This run uses the ASAP7 PDK with modified .lib files. The gates' delay, capacitance and power values were changed, so the results differ from those of the original ASAP7. The other PDK files (.lef, .gds, wire RC) are unchanged.

--- src/rtl/pc_gen_unit.sv ---
// Fetch PC generator: sequential stepping, branch/jump/return redirects and a circular return-address stack.
// Redirects and RAS updates take effect at the next rising edge; pc_ready only gates sequential advance.
module pc_gen_unit #(
  parameter int unsigned     XLEN       = 32,
  parameter int unsigned     ADDR_SHIFT = 2,
  parameter logic [XLEN-1:0] RESET_PC   = '0,
  parameter int unsigned     RAS_DEPTH  = 4
) (
  input  logic                         clk,
  input  logic                         rst_n,
  input  logic                         pc_ready,
  input  logic                         redir_valid,
  input  logic [1:0]                   redir_type,
  input  logic                         redir_call,
  input  logic [XLEN-1:0]              redir_base,
  input  logic [XLEN-1:0]              redir_imm,
  input  logic [XLEN-1:0]              redir_rs1,
  output logic [XLEN-1:0]              pc_out,
  output logic                         pc_valid,
  output logic                         ras_miss,
  output logic [$clog2(RAS_DEPTH):0]   ras_count
);

  localparam int unsigned     IW   = $clog2(RAS_DEPTH);
  localparam logic [XLEN-1:0] STEP = XLEN'(4 >> ADDR_SHIFT);
  localparam logic [XLEN-1:0] CLR0 = ~XLEN'(1);
  localparam logic [IW:0]     FULL = (IW + 1)'(RAS_DEPTH);

  logic [XLEN-1:0] ras_mem [RAS_DEPTH];
  logic [IW-1:0]   top_idx;

  logic [XLEN-1:0] rel_off;
  logic [XLEN-1:0] jalr_sum;
  logic [XLEN-1:0] jalr_tgt;
  logic [XLEN-1:0] link;
  logic [XLEN-1:0] ras_top;
  logic [XLEN-1:0] target;
  logic            ras_empty;
  logic            is_ret;
  logic            do_pop;
  logic            do_push;
  logic [IW-1:0]   pop_idx;
  logic [IW-1:0]   push_idx;
  logic [IW:0]     pop_cnt;
  logic [IW:0]     push_cnt;

  assign rel_off   = $unsigned($signed(redir_imm) >>> ADDR_SHIFT);
  assign jalr_sum  = redir_rs1 + redir_imm;
  assign jalr_tgt  = (jalr_sum & CLR0) >> ADDR_SHIFT;
  assign link      = redir_base + STEP;
  assign ras_top   = ras_mem[top_idx];
  assign ras_empty = (ras_count == '0);
  assign is_ret    = (redir_type == 2'b11);
  assign do_pop    = redir_valid && is_ret && !ras_empty;
  assign do_push   = redir_valid && redir_call && (redir_type != 2'b00);

  always_comb begin
    target = redir_base + rel_off;
    case (redir_type)
      2'b10:   target = jalr_tgt;
      2'b11:   target = ras_empty ? jalr_tgt : ras_top;
      default: target = redir_base + rel_off;
    endcase
  end

  // A combined return+call is a pop followed by a push, so the push is built on the popped state.
  always_comb begin
    pop_idx  = do_pop ? top_idx - 1'b1 : top_idx;
    pop_cnt  = do_pop ? ras_count - 1'b1 : ras_count;
    push_idx = pop_idx + 1'b1;
    push_cnt = (pop_cnt == FULL) ? FULL : pop_cnt + 1'b1;
  end

  always_ff @(posedge clk or negedge rst_n) begin
    if (!rst_n) begin
      pc_out    <= RESET_PC;
      pc_valid  <= 1'b0;
      ras_miss  <= 1'b0;
      ras_count <= '0;
      top_idx   <= '0;
    end else begin
      pc_valid <= 1'b1;
      ras_miss <= redir_valid && is_ret && ras_empty;
      if (redir_valid) begin
        pc_out <= target;
      end else if (pc_valid && pc_ready) begin
        pc_out <= pc_out + STEP;
      end
      if (do_push) begin
        top_idx   <= push_idx;
        ras_count <= push_cnt;
      end else if (do_pop) begin
        top_idx   <= pop_idx;
        ras_count <= pop_cnt;
      end
    end
  end

  // Circular storage: a push past full lands on the oldest slot.
  always_ff @(posedge clk) begin
    if (do_push) begin
      ras_mem[push_idx] <= link;
    end
  end

endmodule
--- config.mk ---
export PLATFORM = asap7
export DESIGN_NAME = pc_gen_unit
export DESIGN_NICKNAME = d
export VERILOG_FILES = /design/src/rtl/pc_gen_unit.sv
export SDC_FILE = /design/constraint.sdc
export NUM_CORES = 1
export LEC_CHECK = 0
export ABC_AREA = 1
export BC_NLDM_LIB_FILES = /design/modified/asap7sc7p5t_AO_RVT_FF_nldm_211120.lib /design/modified/asap7sc7p5t_INVBUF_RVT_FF_nldm_220122.lib /design/modified/asap7sc7p5t_OA_RVT_FF_nldm_211120.lib /design/modified/asap7sc7p5t_SIMPLE_RVT_FF_nldm_211120.lib /design/modified/asap7sc7p5t_SEQ_RVT_FF_nldm_220123.lib
export BUFFER_PORTS_ARGS = -buffer_cell BUFx2_ASAP7_75t_R
export CAP_MARGIN = 10
export CORE_MARGIN = 1
export CORE_UTILIZATION = 61
export CORNER = BC
export DETAILED_ROUTE_END_ITERATION = 10
export PLACE_DENSITY = 0.94
export SYNTH_ARGS = -nofsm -noshare
export SYNTH_HDL_FRONTEND = slang
export SYNTH_SLANG_ARGS = --single-unit
--- constraint.sdc ---
# times in ps, capacitances in fF
create_clock -name clk -period 300 [get_ports clk]
set_input_delay 60 -clock clk [delete_from_list [all_inputs] [get_ports clk]]
set_output_delay 60 -clock clk [all_outputs]
set_load 1 [all_outputs]
--- asap7_excerpts/config.mk ---
# Excerpt of asap7/config.mk
# The design's config.mk overrides what is set with ?=.
export DONT_USE_CELLS          = *x1p*_ASAP7* *xp*_ASAP7*
export DONT_USE_CELLS          += SDF* ICG*
export PLACE_DENSITY ?= 0.60
export MIN_ROUTING_LAYER       ?= M2
export MIN_CLK_ROUTING_LAYER   ?= M4
export MAX_ROUTING_LAYER       ?= M7
--- asap7_excerpts/tech.lef ---
# Excerpt of asap7/lef/asap7_tech_1x_201209.lef
LAYER M1
  TYPE ROUTING ;
  DIRECTION VERTICAL ;
  PITCH 0.036 ;
  WIDTH 0.018 ;
END M1
LAYER M2
  TYPE ROUTING ;
  DIRECTION HORIZONTAL ;
  WIDTH 0.018 ;
  PITCH 0.045 0.036 ;
END M2
LAYER M3
  TYPE ROUTING ;
  DIRECTION VERTICAL ;
  PITCH 0.036 ;
  WIDTH 0.018 ;
END M3
LAYER M4
  TYPE ROUTING ;
  DIRECTION HORIZONTAL ;
  PITCH 0.048 ;
  WIDTH 0.024 ;
END M4
LAYER M5
  TYPE ROUTING ;
  DIRECTION VERTICAL ;
  PITCH 0.048 ;
  WIDTH 0.024 ;
END M5
LAYER M6
  TYPE ROUTING ;
  DIRECTION HORIZONTAL ;
  PITCH 0.064 ;
  WIDTH 0.032 ;
END M6
LAYER M7
  TYPE ROUTING ;
  DIRECTION VERTICAL ;
  PITCH 0.064 ;
  WIDTH 0.032 ;
  TYPE ROUTING ;
  DIRECTION VERTICAL ;
END M7
# Excerpt of asap7/lef/asap7sc7p5t_28_R_1x_220121a.lef
SITE asap7sc7p5t
  CLASS CORE ;
  SIZE 0.054 BY 0.270 ;
END asap7sc7p5t
--- asap7_excerpts/setRC.tcl ---
# Excerpt of asap7/setRC.tcl
# Resistance in kohm and capacitance in fF, per um of wire. Final timing uses extracted values instead.
set_layer_rc -layer M2 -resistance 4.62311E-02 -capacitance 1.84542E-01
set_layer_rc -layer M3 -resistance 3.63251E-02 -capacitance 1.53955E-01
set_layer_rc -layer M4 -resistance 2.03083E-02 -capacitance 1.89434E-01
set_layer_rc -layer M5 -resistance 1.93005E-02 -capacitance 1.71593E-01
set_layer_rc -layer M6 -resistance 1.18619E-02 -capacitance 1.76146E-01
set_layer_rc -layer M7 -resistance 1.25311E-02 -capacitance 1.47030E-01
set_wire_rc -signal -resistance 3.23151E-02 -capacitance 1.73323E-01
set_wire_rc -clock -resistance 5.13971E-02 -capacitance 1.44549E-01
--- asap7_excerpts/modified/cells.lib ---
/* modified .lib: these are not the original PDK's values */
/* Excerpt of the modified library that the flow read. It holds, for a selection of cell families,
   the type with the most instances after synthesis of the first run. It also covers part of the
   worst setup path after synthesis of the first run. Delay tables are given for some arcs of that
   path, cut to the rows and columns near its slews and loads. Where several tables fit an arc's
   edges, the slowest sets its delay; tables that set no delay on this path are left out. Further
   tables are examples, with their first few index points only. All files have the units and
   conditions of the first. Other cells, attributes and tables are omitted. */
/* /design/modified/asap7sc7p5t_AO_RVT_FF_nldm_211120.lib (modified) */
library (asap7sc7p5t_AO_RVT_FF_nldm_211120) {
  delay_model : table_lookup;
  capacitive_load_unit (1,ff);
  leakage_power_unit : "1pW";
  time_unit : "1ps";
  voltage_unit : "1V";
  input_threshold_pct_fall : 50;
  input_threshold_pct_rise : 50;
  nom_voltage : 0.77;
  output_threshold_pct_fall : 50;
  output_threshold_pct_rise : 50;
  slew_lower_threshold_pct_fall : 10;
  slew_lower_threshold_pct_rise : 10;
  slew_upper_threshold_pct_fall : 90;
  slew_upper_threshold_pct_rise : 90;
  lu_table_template (delay_template_7x7_x1) {
    variable_1 : input_net_transition;
    variable_2 : total_output_net_capacitance;
  }
  power_lut_template (power_template_7x7_x1) {
    variable_1 : input_transition_time;
    variable_2 : total_output_net_capacitance;
  }
  cell (AO21x1_ASAP7_75t_R) {
    area : 0.08748;
    leakage_power () {
      value : 44.2882;
    }
    pin (Y) {
      direction : output;
      function : "(A1 * A2) + (B)";
      internal_power () {
        related_pin : "B";
        when : "(!A1 * !A2)";
        rise_power (power_template_7x7_x1) {
          index_1 ("5, 10");
          index_2 ("0.72, 1.44");
          values ( \
            "0.150721, 0.157812", \
            "0.143484, 0.149319" \
          );
        }
      }
    }
    pin (A1) {
      direction : input;
      capacitance : 0.79981;
      rise_capacitance : 0.79981;
      fall_capacitance : 0.78896;
    }
    pin (A2) {
      direction : input;
      capacitance : 0.818083;
      rise_capacitance : 0.818083;
      fall_capacitance : 0.817861;
    }
    pin (B) {
      direction : input;
      capacitance : 0.818457;
      rise_capacitance : 0.808595;
      fall_capacitance : 0.818457;
    }
  }
  cell (AOI21x1_ASAP7_75t_R) {
    area : 0.11664;
    pin (Y) {
      direction : output;
      function : "(!A1 * !B) + (!A2 * !B)";
      timing () {
        related_pin : "A2";
        timing_sense : negative_unate;
        timing_type : combinational;
        cell_rise (delay_template_7x7_x1) {
          index_1 ("5, 10, 20");
          index_2 ("0.72, 1.44, 2.88, 5.76");
          values ( \
            "4.77285, 5.9459, 8.27763, 12.8838", \
            "5.52854, 6.71756, 9.0473, 13.6513", \
            "6.66824, 8.04201, 10.5606, 15.2101" \
          );
        }
      }
    }
    pin (A1) {
      direction : input;
      capacitance : 1.59933;
      rise_capacitance : 1.57803;
      fall_capacitance : 1.59933;
    }
    pin (A2) {
      direction : input;
      capacitance : 1.4058;
      rise_capacitance : 1.4046;
      fall_capacitance : 1.4058;
    }
    pin (B) {
      direction : input;
      capacitance : 1.60169;
      rise_capacitance : 1.60169;
      fall_capacitance : 1.59848;
    }
  }
}
/* /design/modified/asap7sc7p5t_INVBUF_RVT_FF_nldm_220122.lib (modified) */
library (asap7sc7p5t_INVBUF_RVT_FF_nldm_211120) {
  lu_table_template (delay_template_7x7_x1) {
    variable_1 : input_net_transition;
    variable_2 : total_output_net_capacitance;
  }
  cell (BUFx2_ASAP7_75t_R) {
    area : 0.0729;
    leakage_power () {
      value : 46.0987;
    }
    pin (Y) {
      direction : output;
      function : "A";
      timing () {
        related_pin : "A";
        timing_sense : positive_unate;
        timing_type : combinational;
        cell_rise (delay_template_7x7_x1) {
          index_1 ("5, 10, 20");
          index_2 ("1.44, 2.88");
          values ( \
            "7.05815, 8.33019", \
            "7.90625, 9.17505", \
            "9.40924, 10.6701" \
          );
        }
      }
    }
    pin (A) {
      direction : input;
      capacitance : 0.877104;
      rise_capacitance : 0.877104;
      fall_capacitance : 0.876593;
    }
  }
  cell (INVx1_ASAP7_75t_R) {
    area : 0.04374;
    leakage_power () {
      value : 16.3081;
    }
    pin (Y) {
      direction : output;
      function : "!A";
      timing () {
        related_pin : "A";
        timing_sense : negative_unate;
        timing_type : combinational;
        cell_fall (delay_template_7x7_x1) {
          index_1 ("20, 40");
          index_2 ("2.88, 5.76");
          values ( \
            "7.8974, 11.6871", \
            "10.2819, 14.9874" \
          );
        }
      }
    }
    pin (A) {
      direction : input;
      capacitance : 0.793111;
      rise_capacitance : 0.793066;
      fall_capacitance : 0.793111;
    }
  }
}
/* /design/modified/asap7sc7p5t_OA_RVT_FF_nldm_211120.lib (modified) */
library (asap7sc7p5t_OA_RVT_FF_nldm_211120) {
  lu_table_template (delay_template_7x7_x1) {
    variable_1 : input_net_transition;
    variable_2 : total_output_net_capacitance;
  }
  cell (OA21x2_ASAP7_75t_R) {
    area : 0.10206;
    leakage_power () {
      value : 73.4037;
    }
    pin (Y) {
      direction : output;
      function : "(A1 * B) + (A2 * B)";
      timing () {
        related_pin : "A1";
        timing_sense : positive_unate;
        timing_type : combinational;
        cell_rise (delay_template_7x7_x1) {
          index_1 ("5, 10, 20");
          index_2 ("1.44, 2.88");
          values ( \
            "13.5709, 15.7666", \
            "14.839, 17.0352", \
            "17.2702, 19.4438" \
          );
        }
      }
    }
    pin (A1) {
      direction : input;
      capacitance : 0.921352;
      rise_capacitance : 0.909079;
      fall_capacitance : 0.921352;
    }
    pin (A2) {
      direction : input;
      capacitance : 0.96625;
      rise_capacitance : 0.96625;
      fall_capacitance : 0.966147;
    }
    pin (B) {
      direction : input;
      capacitance : 0.948118;
      rise_capacitance : 0.948118;
      fall_capacitance : 0.937585;
    }
  }
}
/* /design/modified/asap7sc7p5t_SIMPLE_RVT_FF_nldm_211120.lib (modified) */
library (asap7sc7p5t_SIMPLE_RVT_FF_nldm_250407) {
  lu_table_template (delay_template_7x7) {
    variable_1 : input_net_transition;
    variable_2 : total_output_net_capacitance;
  }
  power_lut_template (power_template_7x7) {
    variable_1 : input_transition_time;
    variable_2 : total_output_net_capacitance;
  }
  cell (AND2x2_ASAP7_75t_R) {
    area : 0.08748;
    cell_leakage_power : 47.5225;
    leakage_power () {
      value : 47.5225;
    }
    pin (Y) {
      direction : output;
      function : "(A * B)";
      timing () {
        related_pin : "A";
        timing_sense : positive_unate;
        timing_type : combinational;
        cell_rise (delay_template_7x7) {
          index_1 ("5, 10");
          index_2 ("1.44, 2.88");
          values ( \
            "13.1938, 15.453", \
            "14.0745, 16.3315" \
          );
        }
      }
    }
    pin (A) {
      direction : input;
      capacitance : 0.83698;
      rise_capacitance : 0.83698;
      fall_capacitance : 0.820269;
    }
    pin (B) {
      direction : input;
      capacitance : 0.853976;
      rise_capacitance : 0.852686;
      fall_capacitance : 0.853976;
    }
  }
  cell (FAx1_ASAP7_75t_R) {
    area : 0.20412;
    pin (CON) {
      direction : output;
      function : "(!A * !B) + (!A * !CI) + (!B * !CI)";
      timing () {
        related_pin : "CI";
        timing_sense : negative_unate;
        timing_type : combinational;
        when : "(!A * B)";
        cell_rise (delay_template_7x7) {
          index_1 ("10, 20, 40");
          index_2 ("0.72, 1.44");
          values ( \
            "13.5592, 17.1148", \
            "16.3635, 19.9032", \
            "20.9642, 25.2685" \
          );
        }
      }
    }
    pin (SN) {
      direction : output;
      function : "(A * B * !CI) + (A * !B * CI) + (!A * B * CI) + (!A * !B * !CI)";
    }
    pin (A) {
      direction : input;
      capacitance : 2.04328;
      rise_capacitance : 2.04328;
      fall_capacitance : 2.0414;
    }
    pin (B) {
      direction : input;
      capacitance : 2.24198;
      rise_capacitance : 2.23871;
      fall_capacitance : 2.24198;
    }
    pin (CI) {
      direction : input;
      capacitance : 1.65129;
      rise_capacitance : 1.64904;
      fall_capacitance : 1.65129;
    }
  }
  cell (MAJx2_ASAP7_75t_R) {
    area : 0.13122;
    cell_leakage_power : 97.9634;
    leakage_power () {
      value : 97.9634;
    }
    pin (Y) {
      direction : output;
      function : "(A * B) + (A * C) + (B * C)";
    }
    pin (A) {
      direction : input;
      capacitance : 0.660089;
      rise_capacitance : 0.660089;
      fall_capacitance : 0.659783;
    }
    pin (B) {
      direction : input;
      capacitance : 1.2507;
      rise_capacitance : 1.23965;
      fall_capacitance : 1.2507;
    }
    pin (C) {
      direction : input;
      capacitance : 1.07706;
      rise_capacitance : 1.07451;
      fall_capacitance : 1.07706;
    }
  }
  cell (NAND2x1_ASAP7_75t_R) {
    area : 0.08748;
    cell_leakage_power : 55.4973;
    leakage_power () {
      value : 55.4973;
    }
    pin (Y) {
      direction : output;
      function : "(!A) + (!B)";
      timing () {
        related_pin : "A";
        timing_sense : negative_unate;
        timing_type : combinational;
        cell_rise (delay_template_7x7) {
          index_1 ("10, 20");
          index_2 ("1.44, 2.88");
          values ( \
            "9.58289, 12.8745", \
            "12.3404, 15.7618" \
          );
        }
      }
    }
    pin (A) {
      direction : input;
      capacitance : 1.17609;
      rise_capacitance : 1.17609;
      fall_capacitance : 1.13939;
    }
    pin (B) {
      direction : input;
      capacitance : 1.1778;
      rise_capacitance : 1.17604;
      fall_capacitance : 1.1778;
    }
  }
  cell (NOR2x1_ASAP7_75t_R) {
    area : 0.08748;
    cell_leakage_power : 37.6158;
    leakage_power () {
      value : 37.6158;
    }
    pin (Y) {
      direction : output;
      function : "(!A * !B)";
      timing () {
        related_pin : "B";
        timing_sense : negative_unate;
        timing_type : combinational;
        cell_fall (delay_template_7x7) {
          index_1 ("5, 10, 20, 40");
          index_2 ("0.72, 1.44, 2.88, 5.76");
          values ( \
            "3.34346, 4.40103, 6.41538, 10.3349", \
            "4.11437, 5.26195, 7.29594, 11.2403", \
            "5.10997, 6.62737, 9.05397, 13.0566", \
            "6.4474, 8.4198, 11.6043, 16.5614" \
          );
        }
      }
      internal_power () {
        related_pin : "B";
        rise_power (power_template_7x7) {
          index_1 ("5, 10");
          index_2 ("0.72, 1.44, 2.88");
          values ( \
            "0.507016, 0.518733, 0.528157", \
            "0.493989, 0.503706, 0.516511" \
          );
        }
      }
    }
    pin (A) {
      direction : input;
      capacitance : 1.1766;
      rise_capacitance : 1.13697;
      fall_capacitance : 1.1766;
    }
    pin (B) {
      direction : input;
      capacitance : 1.19253;
      rise_capacitance : 1.19253;
      fall_capacitance : 1.19041;
    }
  }
  cell (OR4x1_ASAP7_75t_R) {
    area : 0.10206;
    cell_leakage_power : 38.9254;
    leakage_power () {
      value : 38.9254;
    }
    pin (Y) {
      direction : output;
      function : "(A) + (B) + (C) + (D)";
      timing () {
        related_pin : "A";
        timing_sense : positive_unate;
        timing_type : combinational;
        cell_rise (delay_template_7x7) {
          index_1 ("5, 10");
          index_2 ("0.72, 1.44, 2.88");
          values ( \
            "6.34353, 7.6533, 10.1097", \
            "7.24991, 8.56126, 11.0248" \
          );
        }
      }
    }
    pin (A) {
      direction : input;
      capacitance : 0.762039;
      rise_capacitance : 0.762039;
      fall_capacitance : 0.760241;
    }
    pin (B) {
      direction : input;
      capacitance : 0.711828;
      rise_capacitance : 0.698487;
      fall_capacitance : 0.711828;
    }
    pin (C) {
      direction : input;
      capacitance : 0.710307;
      rise_capacitance : 0.695613;
      fall_capacitance : 0.710307;
    }
    pin (D) {
      direction : input;
      capacitance : 0.731314;
      rise_capacitance : 0.715337;
      fall_capacitance : 0.731314;
    }
  }
  cell (TIEHIx1_ASAP7_75t_R) {
    area : 0.04374;
    cell_leakage_power : 0.691877;
    leakage_power () {
      value : 0.691877;
    }
    pin (H) {
      direction : output;
      function : "1";
    }
  }
  cell (XOR2x2_ASAP7_75t_R) {
    area : 0.16038;
    cell_leakage_power : 118.29;
    leakage_power () {
      value : 118.29;
    }
    pin (Y) {
      direction : output;
      function : "(A * !B) + (!A * B)";
      timing () {
        related_pin : "A";
        timing_sense : non_unate;
        timing_type : combinational;
        cell_rise (delay_template_7x7) {
          index_1 ("5, 10");
          index_2 ("1.44, 2.88");
          values ( \
            "14.3172, 15.9196", \
            "15.2267, 16.8316" \
          );
        }
      }
    }
    pin (A) {
      direction : input;
      capacitance : 1.15516;
      rise_capacitance : 1.06571;
      fall_capacitance : 1.15516;
    }
    pin (B) {
      direction : input;
      capacitance : 1.25482;
      rise_capacitance : 1.25482;
      fall_capacitance : 1.24723;
    }
  }
}
/* /design/modified/asap7sc7p5t_SEQ_RVT_FF_nldm_220123.lib (modified) */
library (asap7sc7p5t_SEQ_RVT_FF_nldm_220123) {
  lu_table_template (delay_template_7x7) {
    variable_1 : input_net_transition;
    variable_2 : total_output_net_capacitance;
  }
  power_lut_template (passive_power_template_7x1) {
    variable_1 : input_transition_time;
  }
  cell (DFFHQNx1_ASAP7_75t_R) {
    area : 0.2916;
    leakage_power () {
      value : 149.191;
    }
    pin (QN) {
      direction : output;
      function : "IQN";
      timing () {
        related_pin : "CLK";
        timing_sense : non_unate;
        timing_type : rising_edge;
        cell_rise (delay_template_7x7) {
          index_1 ("5, 10, 20");
          index_2 ("0.72, 1.44");
          values ( \
            "17.215, 18.914", \
            "18.0172, 19.6958", \
            "19.3248, 21.0248" \
          );
        }
      }
    }
    pin (CLK) {
      direction : input;
      capacitance : 0.53245;
      rise_capacitance : 0.527798;
      fall_capacitance : 0.53245;
      internal_power () {
        when : "(!D * !QN)";
        fall_power (passive_power_template_7x1) {
          index_1 ("5, 10");
          values ( \
            "0.613148, 0.608199" \
          );
        }
      }
    }
    pin (D) {
      direction : input;
      capacitance : 0.633777;
      rise_capacitance : 0.633777;
      fall_capacitance : 0.631641;
    }
    ff (IQN,IQNN) {
      clocked_on : "CLK";
      next_state : "!D";
    }
  }
}
(results with the modified .lib)
Cells and area after synthesis of the first run, for the excerpt's cell types
{"cell": "NOR2x1", "count": 420, "total_area_um2": 36.742}
{"cell": "INVx1", "count": 362, "total_area_um2": 15.834}
{"cell": "AO21x1", "count": 263, "total_area_um2": 23.007}
{"cell": "AOI21x1", "count": 188, "total_area_um2": 21.928}
{"cell": "DFFHQNx1", "count": 128, "total_area_um2": 37.325}
{"cell": "AND2x2", "count": 107, "total_area_um2": 9.360}
{"cell": "XOR2x2", "count": 96, "total_area_um2": 15.396}
{"cell": "NAND2x1", "count": 69, "total_area_um2": 6.036}
{"cell": "OA21x2", "count": 58, "total_area_um2": 5.919}
{"cell": "BUFx2", "count": 51, "total_area_um2": 3.718}
{"cell": "MAJx2", "count": 20, "total_area_um2": 2.624}
{"cell": "OR4x1", "count": 4, "total_area_um2": 0.408}
{"cell": "FAx1", "count": 1, "total_area_um2": 0.204}
{"cell": "TIEHIx1", "count": 1, "total_area_um2": 0.044}
{"cell": "types not in the excerpt (31)", "count": 244, "total_area_um2": 43.915}
{"cell": "all cells", "count": 2012, "total_area_um2": 222.462}

Cell delays on the worst setup path before layout of the first run
Ideal clock, no wire load.
{"block": "synth_path_start", "path_type": "input to register", "input_arrival_ps": 60.0}
{"cell": "INVx1", "pins": "A to Y", "edge_in_out": "fall to rise", "input_slew_ps": 0.0, "fanout": 5, "output_load_fF": 4.34, "arc_delay_ps": 7.2}
{"cell": "NOR2x1", "pins": "A to Y", "edge_in_out": "rise to fall", "input_slew_ps": 14.8, "fanout": 3, "output_load_fF": 3.75, "arc_delay_ps": 10.0}
{"cell": "FAx1", "pins": "CI to CON", "edge_in_out": "fall to rise", "input_slew_ps": 13.8, "fanout": 1, "output_load_fF": 0.79, "arc_delay_ps": 15.0}
{"cell": "INVx1", "pins": "A to Y", "edge_in_out": "rise to fall", "input_slew_ps": 24.2, "fanout": 2, "output_load_fF": 2.96, "arc_delay_ps": 8.5}
{"cell": "NAND2x1", "pins": "A to Y", "edge_in_out": "fall to rise", "input_slew_ps": 10.8, "fanout": 2, "output_load_fF": 2.03, "arc_delay_ps": 11.1}
{"cell": "NOR2x1", "pins": "B to Y", "edge_in_out": "rise to fall", "input_slew_ps": 14.9, "fanout": 2, "output_load_fF": 1.98, "arc_delay_ps": 6.8}
{"cell": "INVx1", "pins": "A to Y", "edge_in_out": "fall to rise", "input_slew_ps": 8.4, "fanout": 1, "output_load_fF": 1.40, "arc_delay_ps": 4.5}
{"cell": "AOI21x1", "pins": "A2 to Y", "edge_in_out": "rise to fall", "input_slew_ps": 5.9, "fanout": 2, "output_load_fF": 2.20, "arc_delay_ps": 5.8}
{"cell": "AOI21x1", "pins": "A2 to Y", "edge_in_out": "fall to rise", "input_slew_ps": 9.2, "fanout": 4, "output_load_fF": 5.11, "arc_delay_ps": 12.5}
{"cell": "NOR2x1", "pins": "B to Y", "edge_in_out": "rise to fall", "input_slew_ps": 21.8, "fanout": 1, "output_load_fF": 1.19, "arc_delay_ps": 6.2}
{"cell": "NOR2x1", "pins": "B to Y", "edge_in_out": "fall to rise", "input_slew_ps": 7.4, "fanout": 3, "output_load_fF": 3.45, "arc_delay_ps": 8.1}
{"cell": "NOR2x1", "pins": "B to Y", "edge_in_out": "rise to fall", "input_slew_ps": 13.5, "fanout": 1, "output_load_fF": 1.19, "arc_delay_ps": 5.3}
{"cell": "NOR2x1", "pins": "B to Y", "edge_in_out": "fall to rise", "input_slew_ps": 5.9, "fanout": 1, "output_load_fF": 1.07, "arc_delay_ps": 4.2}
{"cell": "XOR2x2", "pins": "A to Y", "edge_in_out": "rise to rise", "input_slew_ps": 5.7, "fanout": 1, "output_load_fF": 1.40, "arc_delay_ps": 14.4}
{"cell": "AOI21x1", "pins": "A2 to Y", "edge_in_out": "rise to fall", "input_slew_ps": 5.4, "fanout": 1, "output_load_fF": 1.41, "arc_delay_ps": 4.8}
{"cell": "AOI21x1", "pins": "A2 to Y", "edge_in_out": "fall to rise", "input_slew_ps": 9.6, "fanout": 1, "output_load_fF": 1.19, "arc_delay_ps": 6.2}
{"cell": "NOR2x1", "pins": "B to Y", "edge_in_out": "rise to fall", "input_slew_ps": 8.2, "fanout": 1, "output_load_fF": 0.79, "arc_delay_ps": 4.0}
{"cell": "INVx1", "pins": "A to Y", "edge_in_out": "fall to rise", "input_slew_ps": 5.1, "fanout": 1, "output_load_fF": 0.64, "arc_delay_ps": 2.7}
{"block": "synth_capture", "t_arrival_ps": 197.3, "t_required_ps": 292.7, "setup_slack_ps": 95.4}

(results with the modified .lib)
==> results.json, run 1 <==
{
  "worst_path_max_delay_cell": "INVx1",
  "final-max-slew-violation-count": 0,
  "finish.net_count": 2265,
  "layout_setup_ws_ps": 75.4,
  "worst_hold_path_type": "reg -> reg",
  "async_flop_share": 0.234,
  "cts_num_sinks": 167,
  "fin_hold_ws_ps": 19.0,
  "htree_num_levels": 4,
  "ios": 140,
  "finalCriticalPeriod_ps": 225,
  "clock_path_buffers": 2,
  "core_area_sq_um": 360,
  "area_growth_syn_to_fin_pct": 7.94,
  "mappedNetlistArea_sq_um": 222,
  "vdd.ir_drop.worst_mv": 11.1,
  "dp_worst_setup_slack_ps": 51.4,
  "synthDominantAreaCellType": "DFFHQNx1",
  "post-cts-setup-buffers": 0,
  "avgViaCountPerCell": 7.43,
  "p_leak_nw": 99.2,
  "ys_top_cells_by_count": "NOR2x1 (420), INVx1 (362), AO21x1 (263), AOI21x1 (188), DFFHQNx1 (128)",
  "route.vias.total": 17200,
  "critical_path_cell_sequence": "BUFx6f > INVx1 > XOR2x2 > NOR2x1 > INVx1 > NOR2x1 > BUFx3 > NOR2x1 > AO21x1",
  "ys_types": 45,
  "postRouteWirelength_mm": 5.12,
  "clock_root_buffer": "BUFx4",
  "synthTopCellsByArea": "DFFHQNx1 (17%), NOR2x1 (17%), AO21x1 (10%)",
  "place.port_buffers": 139,
  "post-synth-top-area-fraction": 0.168,
  "grt_use_total": 0.137,
  "worstSetupStartpoint": "top_idx[0]",
  "powerDensity_mw_per_mm2": 22200,
  "die-height_um": 21.1,
  "hold_buffers": 0,
  "crit_path_end_kind": "flip-flop",
  "die_area_sq_um": 445,
  "grt_setup_unrepaired": "false",
  "synth.most_common_cell": "NOR2x1",
  "postCtsResizedCells": 0,
  "detail_route.wl_per_cell_um": 2.21,
  "setup_viol_count_final": 0,
  "fin_skew_ps": 6.61,
  "antenna_diode_count": 0,
  "die_x_um": 21.1,
  "slew-limit-headroom": 0.538,
  "crit_path_max_fanout": 68,
  "path_class": "reg -> reg",
  "grt_first_pass_wirelength_mm": 7.99,
  "ratio_of_cells_with_drive_above_1_in_the_final_layout": 0.256,
  "ys_ff_latch": 167,
  "max_cap_violations": 0,
  "cts-buffers-inserted": 17,
  "critical-path-max-stage-delay_ps": 37,
  "max_clock_freq_ghz": 4.45,
  "grt-ovfl-total": 0,
  "worst_path_arrival_ps": 259,
  "grt_start_max_net_pins": 69,
  "clock_latency_at_the_later_pin_of_the_worst_skew_pair_ps": 44,
  "critPathLaunchType": "flip-flop",
  "critical_path.top_delay_family": "buffers and inverters",
  "ys_dominant_reg_cell": "DFFHQNx1",
  "reg2reg_from": "top_idx[0]",
  "synthCells": 2012,
  "status": "finished clean",
  "drc": 0,
  "min_period_over_period": 0.749,
  "finalWeightedCongestion": 0.642,
  "detail_route.first_pass.iterations": 4,
  "final_cell_count_no_fill": 2313,
  "crit_top_cell": "NOR2x1",
  "first_global_vias": 16100,
  "tritoncts": "built",
  "reg2reg_depth": 9,
  "dr.first_iter.drc_count": 342,
  "cp_num_buf_inv": 4,
  "core.rowCount": 70,
  "holdCritStartpoint": "ras_mem[2][26]",
  "path_length_in_cells_of_the_critical_path": 9,
  "whs_path_depth": 1,
  "worst-slew-pin-transition_ps": 148,
  "seq_area_frac_synth": 0.234,
  "clkTransAtPathRegs_ps": 10,
  "start_util": 0.617,
  "dp.final_hpwl_mm": 4.00,
  "tns_ps": 0,
  "numPlacedInstances": 2282,
  "synth.yosys.warnings": 1,
  "final_antenna_net_count": 0,
  "syn-mean-instance-area_sq_um": 0.111,
  "cp.required_ps": 334,
  "finalHoldViolations": 0
}
## metrics by stage
stage                     instance area [sq um]  power (mW)   util
after floorplan                             224        4.27      -
after global placement                      235        4.55  0.652
after detailed placement                    235        4.59  0.652
after CTS                                   240        5.31  0.666
after global routing                        240        5.47  0.666
final                                       240        5.33  0.666
## area by class of cell
class | count | area [sq um]
Multi-Input combinational cell | 1416 | 149
Sequential cell | 167 | 52.1
Fill cell | 1574 | 120
Tie cell | 40 | 1.75
Timing Repair Buffer | 154 | 11.6
Inverter | 365 | 16.1
Clock buffer | 22 | 4.16
Clock inverter | 9 | 1.04
Tap cell | 140 | 4.08
## worst paths after layout
kind | slack, ps | end
max reg2reg | 75 | ras_mem[1][21]
min in group asynchronous | 33 | pc_out[31]
min reg2reg | 19 | ras_mem[2][26]
max in group asynchronous | 241 | ras_count[0]
min | 19 | ras_mem[2][26]
max | 75 | ras_mem[1][21]
## sequential cells by signal (all words and copies together) (netlist names)
signal     flops
ras_mem      128
pc_out        32
ras_count      3
top_idx        2
pc_valid       1
ras_miss       1
## power breakdown
| group | switching [mW] | internal [mW] | total, mW |
|---|---|---|---|
| combinational | 1.58 | 1.41 | 2.99 |
| clock | 0.392 | 0.311 | 0.703 |
| sequential | 0.350 | 1.28 | 1.63 |
## cells in the final DEF (no fill, tap or decap), drive strengths merged, types with 8 or more instances in the layout
cell type / Yosys / routed
NOR2: 426 / 426
INV: 365 / 373
AO21: 263 / 263
AOI21: 188 / 188
BUF: 63 / 176
DFFHQN: 128 / 128
AND2: 110 / 110
XOR2: 97 / 97
NAND2: 79 / 79
OA21: 58 / 58
XNOR2: 47 / 47
TIEHI: 1 / 40
DFFASRHQN: 39 / 39
NOR3: 28 / 28
OAI21: 20 / 20
MAJ: 20 / 20
AND3: 19 / 19
OA211: 10 / 10
AOI211: 8 / 8
AOI22: 8 / 8
## metal layers
layer	wire length (um)	up-vias	track usage
M2	1560	9108	0.290
M7	14	-	0.00300
M1	-	6582	-
M5	187	4	0.0364
M4	662	172	0.0265
M3	2700	1320	0.307
M6	0	4	0.000279
## logic make-up (layout without fill, tap and decap cells)
| family | Yosys count | count (layout) | share of synthesized area |
|---|---|---|---|
| XOR/XNOR | 144 | 144 | 0.104 |
| adder cells (fa/ha/maj) | 21 | 21 | 0.0127 |
| buffers and inverters | 428 | 550 | 0.0941 |
| other | 1 | 40 | 0.000197 |
| flip-flops | 167 | 167 | 0.234 |
| AND/OR/NAND/NOR | 687 | 687 | 0.291 |
| AO/OA/AOI/OAI | 564 | 564 | 0.264 |
No activity file was read; power rests on OpenSTA's default activity.
==> run 2: changes to the inputs <==
--- a/config.mk
+++ b/config.mk
@@ -10,10 +10,10 @@
 export BUFFER_PORTS_ARGS = -buffer_cell BUFx2_ASAP7_75t_R
 export CAP_MARGIN = 10
 export CORE_MARGIN = 1
-export CORE_UTILIZATION = 61
+export CORE_UTILIZATION = 56
 export CORNER = BC
 export DETAILED_ROUTE_END_ITERATION = 10
-export PLACE_DENSITY = 0.94
+export PLACE_DENSITY = 0.91
 export SYNTH_ARGS = -nofsm -noshare
 export SYNTH_HDL_FRONTEND = slang
 export SYNTH_SLANG_ARGS = --single-unit
==> constraint.sdc (replaced) <==
# times in ps, capacitances in fF
create_clock -name clk -period 180 [get_ports clk]
set_input_delay 36 -clock clk [delete_from_list [all_inputs] [get_ports clk]]
set_output_delay 36 -clock clk [all_outputs]
set_load 1 [all_outputs]
(results with the modified .lib)
==> run 2 against run 1 <==
Clock skew is 0.13 ps higher. Worst setup slack worse by 73 ps. Core utilization is 2.5 points lower.
==> results.json, run 2 (synthesized netlist as in run 1, its figures left out) <==
{
  "final_antenna_net_count": 0,
  "cp_num_buf_inv": 2,
  "critical-path-max-stage-delay_ps": 25,
  "grt_use_total": 0.132,
  "ratio_of_cells_with_drive_above_1_in_the_final_layout": 0.290,
  "die_x_um": 21.9,
  "reg2reg_depth": 9,
  "drc": 0,
  "layout_setup_ws_ps": 2.57,
  "core.rowCount": 73,
  "finalHoldViolations": 0,
  "final-max-slew-violation-count": 0,
  "netSwitchingFraction": 0.431,
  "grt_first_pass_wirelength_mm": 8.13,
  "crit_path_max_fanout": 34,
  "area_growth_syn_to_fin_pct": 12.9,
  "power_frac_comb": 0.562,
  "fin_hold_ws_ps": 7.28,
  "internal_power_mw": 5.23,
  "path_class": "reg -> reg",
  "detail_route.wl_per_cell_um": 2.19,
  "max_clock_freq_ghz": 5.64,
  "total_power_mw": 9.18,
  "status": "finished clean",
  "p_leak_nw": 105,
  "crit_path_end_kind": "flip-flop",
  "worst_hold_path_type": "in -> async",
  "layout_common_cells": "NOR2x1 (417), INVx1 (361), AO21x1 (263)",
  "clock_path_buffers": 2,
  "grt_setup_unrepaired": "true",
  "clkTransAtPathRegs_ps": 10,
  "critical_path.reg2reg.endpoint": "ras_mem[2][0]",
  "fillCellCount": 1680,
  "grt-ovfl-total": 0,
  "ff2ff_setup_slack_ps": 3,
  "worst_path_max_delay_cell": "DFFASRHQNx1",
  "fin_skew_ps": 6.73,
  "crit_top_cell": "AND2x4",
  "clock_latency_at_the_later_pin_of_the_worst_skew_pair_ps": 44,
  "dp_worst_setup_slack_ps": -7.88,
  "cp.required_ps": 219,
  "antenna_diode_count": 0,
  "finalWeightedCongestion": 0.652,
  "cts-buffers-inserted": 17,
  "min_period_over_period": 0.986,
  "route.vias.total": 17600,
  "core_area_sq_um": 392,
  "p_seq_frac": 0.297,
  "first_global_vias": 16400,
  "hold_buffers": 0,
  "largest_register_ffs": 128,
  "grt_start_max_net_pins": 50,
  "avgViaCountPerCell": 7.29,
  "biggestRegsByFlops": "ras_mem: 128 flops, pc_out: 32 flops, ras_count: 3 flops",
  "dp.final_hpwl_mm": 4.24,
  "vdd.ir_drop.worst_mv": 12.1,
  "critPathLaunchType": "flip-flop",
  "die-height_um": 21.9,
  "finalCriticalPeriod_ps": 177,
  "powerDensity_mw_per_mm2": 36500,
  "max_flop_register": "ras_mem",
  "cts_num_sinks": 167,
  "numPlacedInstances": 2371,
  "multi_input_comb_area_sq_um": 150,
  "finish.net_count": 2360,
  "final_cell_count_no_fill": 2414,
  "critical_path_cell_sequence": "AND3x4 > INVx2 > AND2x2 > XOR2x2 > AND2x4 > AND2x4 > BUFx6f > NOR2x2 > AO21x1",
  "reg2reg_from": "ras_count[0]",
  "ios": 140,
  "setup_viol_count_final": 0,
  "critical_path.top_delay_family": "simple AND/OR/NAND/NOR gates",
  "register_area_sq_um": 52.1,
  "clock_root_buffer": "BUFx4",
  "clock_power_share": 0.142,
  "worst_path_arrival_ps": 216,
  "p_switching_mw": 3.95,
  "place.port_buffers": 139,
  "final_common_cell": "NOR2x1",
  "dr.first_iter.drc_count": 295,
  "worst-slew-pin-transition_ps": 113,
  "die_area_sq_um": 481,
  "tritoncts": "built",
  "detail_route.first_pass.iterations": 4,
  "slew-limit-headroom": 0.646,
  "postRouteWirelength_mm": 5.29,
  "start_util": 0.568,
  "max_cap_violations": 0,
  "post-route-util": 0.641,
  "htree_num_levels": 4
}
run 2: cell types whose count changed in the layout (fill, tap and decap cells not counted), moves of 3 or more:
cell | previous run | this run
NOR2x2 | 6 | 9
BUFx6f | 2 | 16
NOR2x1 | 420 | 417
BUFx3 | 13 | 93
INVx4 | 5 | 1
BUFx12 | 0 | 3
run 2: worst max-delay path by stage:
| stage | startpoint | end | cells past startpoint |
|---|---|---|---|
| final | ras_count[0] | ras_mem[2][0] | 9 |
| after global routing | ras_count[0] | ras_mem[2][0] | 9 |
| after CTS | pc_out[0] | pc_out[29] | 13 |
| after detailed placement | redir_base[0] | pc_out[26] | 21 |
| after global placement | redir_base[0] | pc_out[26] | 21 |
| after floorplan | redir_base[0] | pc_out[22] | 18 |
run 2: repair_timing:
action | in CTS | in global routing
endpoints found under the setup margin | 0 | 26
setup buffers | 0 | 12
gates resized for setup | 0 | 8
run 2: layout make-up:
type | count | area share
clock buffer | 24 | 0.0197
inverter | 365 | 0.0640
tap | 146 | 0.0169
clock inverter | 7 | 0.00482
multi-input combinational | 1416 | 0.596
timing repair buffer | 249 | 0.0837
sequential | 167 | 0.207
tie | 40 | 0.00696
run 2: power groups by stage:
stage | logic [mW] | registers, mW | clock network (mW)
global route | 5.33 | 2.76 | 1.34
CTS | 5.08 | 2.72 | 1.30
detailed placement | 5.05 | 2.74 | 0
global placement | 4.99 | 2.72 | 0
floorplan | 4.43 | 2.69 | 0
finish | 5.16 | 2.73 | 1.30
run 2: per-stage QoR:
step,instance area (sq um),TNS (ps)
after floorplan,224,0
after global placement,244,-9.23
after detailed placement,244,-26.2
after CTS,250,0
after global routing,251,-6.26
final,251,0
run 2: routing by layer:
metal	track usage	wire [um]	vias to the layer above
M1	-	-	6772
M2	0.280	1620	9319
M3	0.290	2750	1318
M4	0.0264	688	191
M5	0.0405	231	2
M6	0	0	2
M7	0	0	-
==> run 3: changes to the inputs <==
--- a/config.mk
+++ b/config.mk
@@ -13,6 +13,7 @@
 export CORE_UTILIZATION = 56
 export CORNER = BC
 export DETAILED_ROUTE_END_ITERATION = 10
+export MAX_ROUTING_LAYER = M5
 export PLACE_DENSITY = 0.91
 export SYNTH_ARGS = -nofsm -noshare
 export SYNTH_HDL_FRONTEND = slang
(results with the modified .lib)
==> run 3 against run 2 <==
Clock power about the same. Final area down 0.37%. Power down 0.96%. Combinational power down 1%. Clock-buffer cell count down 5. Worst setup slack better by 0.34 ps. Sequential share of layout area up 0.077 points.
==> results.json, run 3 (synthesized netlist as in run 1, its figures left out) <==
{
  "place.port_buffers": 139,
  "post-route-util": 0.639,
  "cp.required_ps": 215,
  "grt-ovfl-total": 0,
  "fillCellCount": 1699,
  "ff2ff_setup_slack_ps": 3,
  "final_cell_count_no_fill": 2410,
  "reg2reg_depth": 11,
  "dp_worst_setup_slack_ps": -6.27,
  "first_global_vias": 16200,
  "status": "finished clean",
  "cts_num_sinks": 167,
  "design_area_sq_um": 250,
  "finish.net_count": 2355,
  "netSwitchingFraction": 0.438,
  "clock_latency_at_the_later_pin_of_the_worst_skew_pair_ps": 43,
  "vdd.ir_drop.worst_mv": 12.8,
  "die_x_um": 21.9,
  "clock_path_buffers": 2,
  "dr_wl_m4_um": 659,
  "postCtsResizedCells": 0,
  "total_power_mw": 9.09,
  "tritoncts": "built",
  "internal_power_mw": 5.11,
  "min_period_over_period": 0.984,
  "die_area_sq_um": 481,
  "hold_buffers": 0,
  "dp.final_hpwl_mm": 4.22,
  "postRouteWirelength_mm": 5.29,
  "layout_setup_ws_ps": 2.91,
  "p_switching_mw": 3.98,
  "clock_power_share": 0.140,
  "avgViaCountPerCell": 7.27,
  "biggestRegsByFlops": "ras_mem: 128 flops, pc_out: 32 flops, ras_count: 3 flops",
  "critical_path.reg2reg.endpoint": "ras_mem[0][3]",
  "p_leak_nw": 104,
  "p_seq_frac": 0.299,
  "htree_num_levels": 4,
  "grt_setup_unrepaired": "false",
  "max_clock_freq_ghz": 5.65,
  "cts-buffers-inserted": 17,
  "antenna_diode_count": 0,
  "max_flop_register": "ras_mem",
  "wl_m2_mm": 1.67,
  "dr.first_iter.drc_count": 298,
  "grt_start_max_net_pins": 50,
  "reg2reg_from": "ras_count[2]",
  "finalCriticalPeriod_ps": 177,
  "crit_path_max_fanout": 22,
  "die-height_um": 21.9,
  "m3_wirelength_mm": 2.75,
  "final_common_cell": "NOR2x1",
  "start_util": 0.568,
  "powerDensity_mw_per_mm2": 36300,
  "core.rowCount": 73,
  "route.vias.total": 17500,
  "clock_root_buffer": "BUFx4",
  "fin_skew_ps": 3.90,
  "numPlacedInstances": 2372,
  "ios": 140,
  "setup_viol_count_final": 0,
  "worst_hold_path_type": "in -> async",
  "slew-limit-headroom": 0.587,
  "core_area_sq_um": 392,
  "critPathLaunchType": "flip-flop",
  "area_growth_syn_to_fin_pct": 12.5,
  "grt_use_total": 0.173,
  "largest_register_ffs": 128,
  "final_antenna_net_count": 0,
  "fin_hold_ws_ps": 0.321,
  "power_frac_comb": 0.561,
  "ratio_of_cells_with_drive_above_1_in_the_final_layout": 0.286,
  "clkTransAtPathRegs_ps": 11,
  "finalWeightedCongestion": 0.753,
  "worst-slew-pin-transition_ps": 132,
  "layout_common_cells": "NOR2x1 (420), INVx1 (362), AO21x1 (263)",
  "detail_route.wl_per_cell_um": 2.20,
  "path_class": "reg -> reg",
  "max_cap_violations": 0,
  "worst_path_arrival_ps": 213,
  "crit_path_end_kind": "flip-flop",
  "placement.cell_area_sq_um": 243,
  "detail_route.first_pass.iterations": 4,
  "tns_ps": 0,
  "final-max-slew-violation-count": 0,
  "finalHoldViolations": 0,
  "grt_first_pass_wirelength_mm": 8.19,
  "drc": 0
}
run 3: cell count changes in the layout (fill, tap and decap cells not counted), sizes merged:
cell | previous run | this run
CKINVDC | 2 | 5
INV | 370 | 373
BUF | 273 | 263
run 3: cell type report:
type | instances | area (sq um) | share of cell area
Clock buffer | 19 | 3.83 | 0.0153
Clock inverter | 13 | 2.55 | 0.0102
Inverter | 365 | 16.1 | 0.0641
Multi-Input combinational cell | 1416 | 149 | 0.597
Sequential cell | 167 | 52.1 | 0.208
Tap cell | 146 | 4.26 | 0.0170
Tie cell | 40 | 1.75 | 0.00699
Timing Repair Buffer | 244 | 20.4 | 0.0814
run 3: how the worst max path moves through the flow:
stage | from | to | slack, ps | cells after the start
final | ras_count[2] | ras_mem[0][3] | 3 | 11
after global routing | pc_out[0] | pc_out[29] | 2 | 13
after CTS | pc_out[0] | pc_out[29] | 4 | 13
after detailed placement | redir_base[0] | pc_out[26] | -6 | 21
after global placement | redir_base[0] | pc_out[26] | -4 | 21
after floorplan | redir_base[0] | pc_out[22] | 0.06 | 18
run 3: metal layers:
layer | vias to the layer above | GRT usage | share of wire
M1 | 6763 | - | -
M2 | 9355 | 0.285 | 0.32
M3 | 1235 | 0.294 | 0.52
M4 | 168 | 0.0242 | 0.12
M5 | 0 | 0.0370 | 0.040
M6 | 0 | - | 0
M7 | - | - | 0
run 3: timing repair:
action / 4_1_cts / 5_1_grt
endpoints found under the setup margin: 0 / 3
endpoints found under the hold margin: 0 / 0
setup buffers: 0 / 6
run 3: worst max-delay path: stages (launching register included):
cell and delay, ps:
DFFASRHQNx1 26, AND3x1 24, INVx1 9, AND2x2 17
XOR2x2 18, AND2x4 15, INVx1 4, NOR2x1 7
BUFx3 10, BUFx6f 8, NOR2x1 8, AO21x1 10
run 3: power by group through the flow:
stage	Combinational, mW	Clock, mW	Sequential (mW)
final	5.10	1.27	2.72
after global routing	5.27	1.32	2.75
after CTS	5.08	1.27	2.72
after detailed placement	5.05	0	2.74
after global placement	4.98	0	2.72
after floorplan	4.43	0	2.69
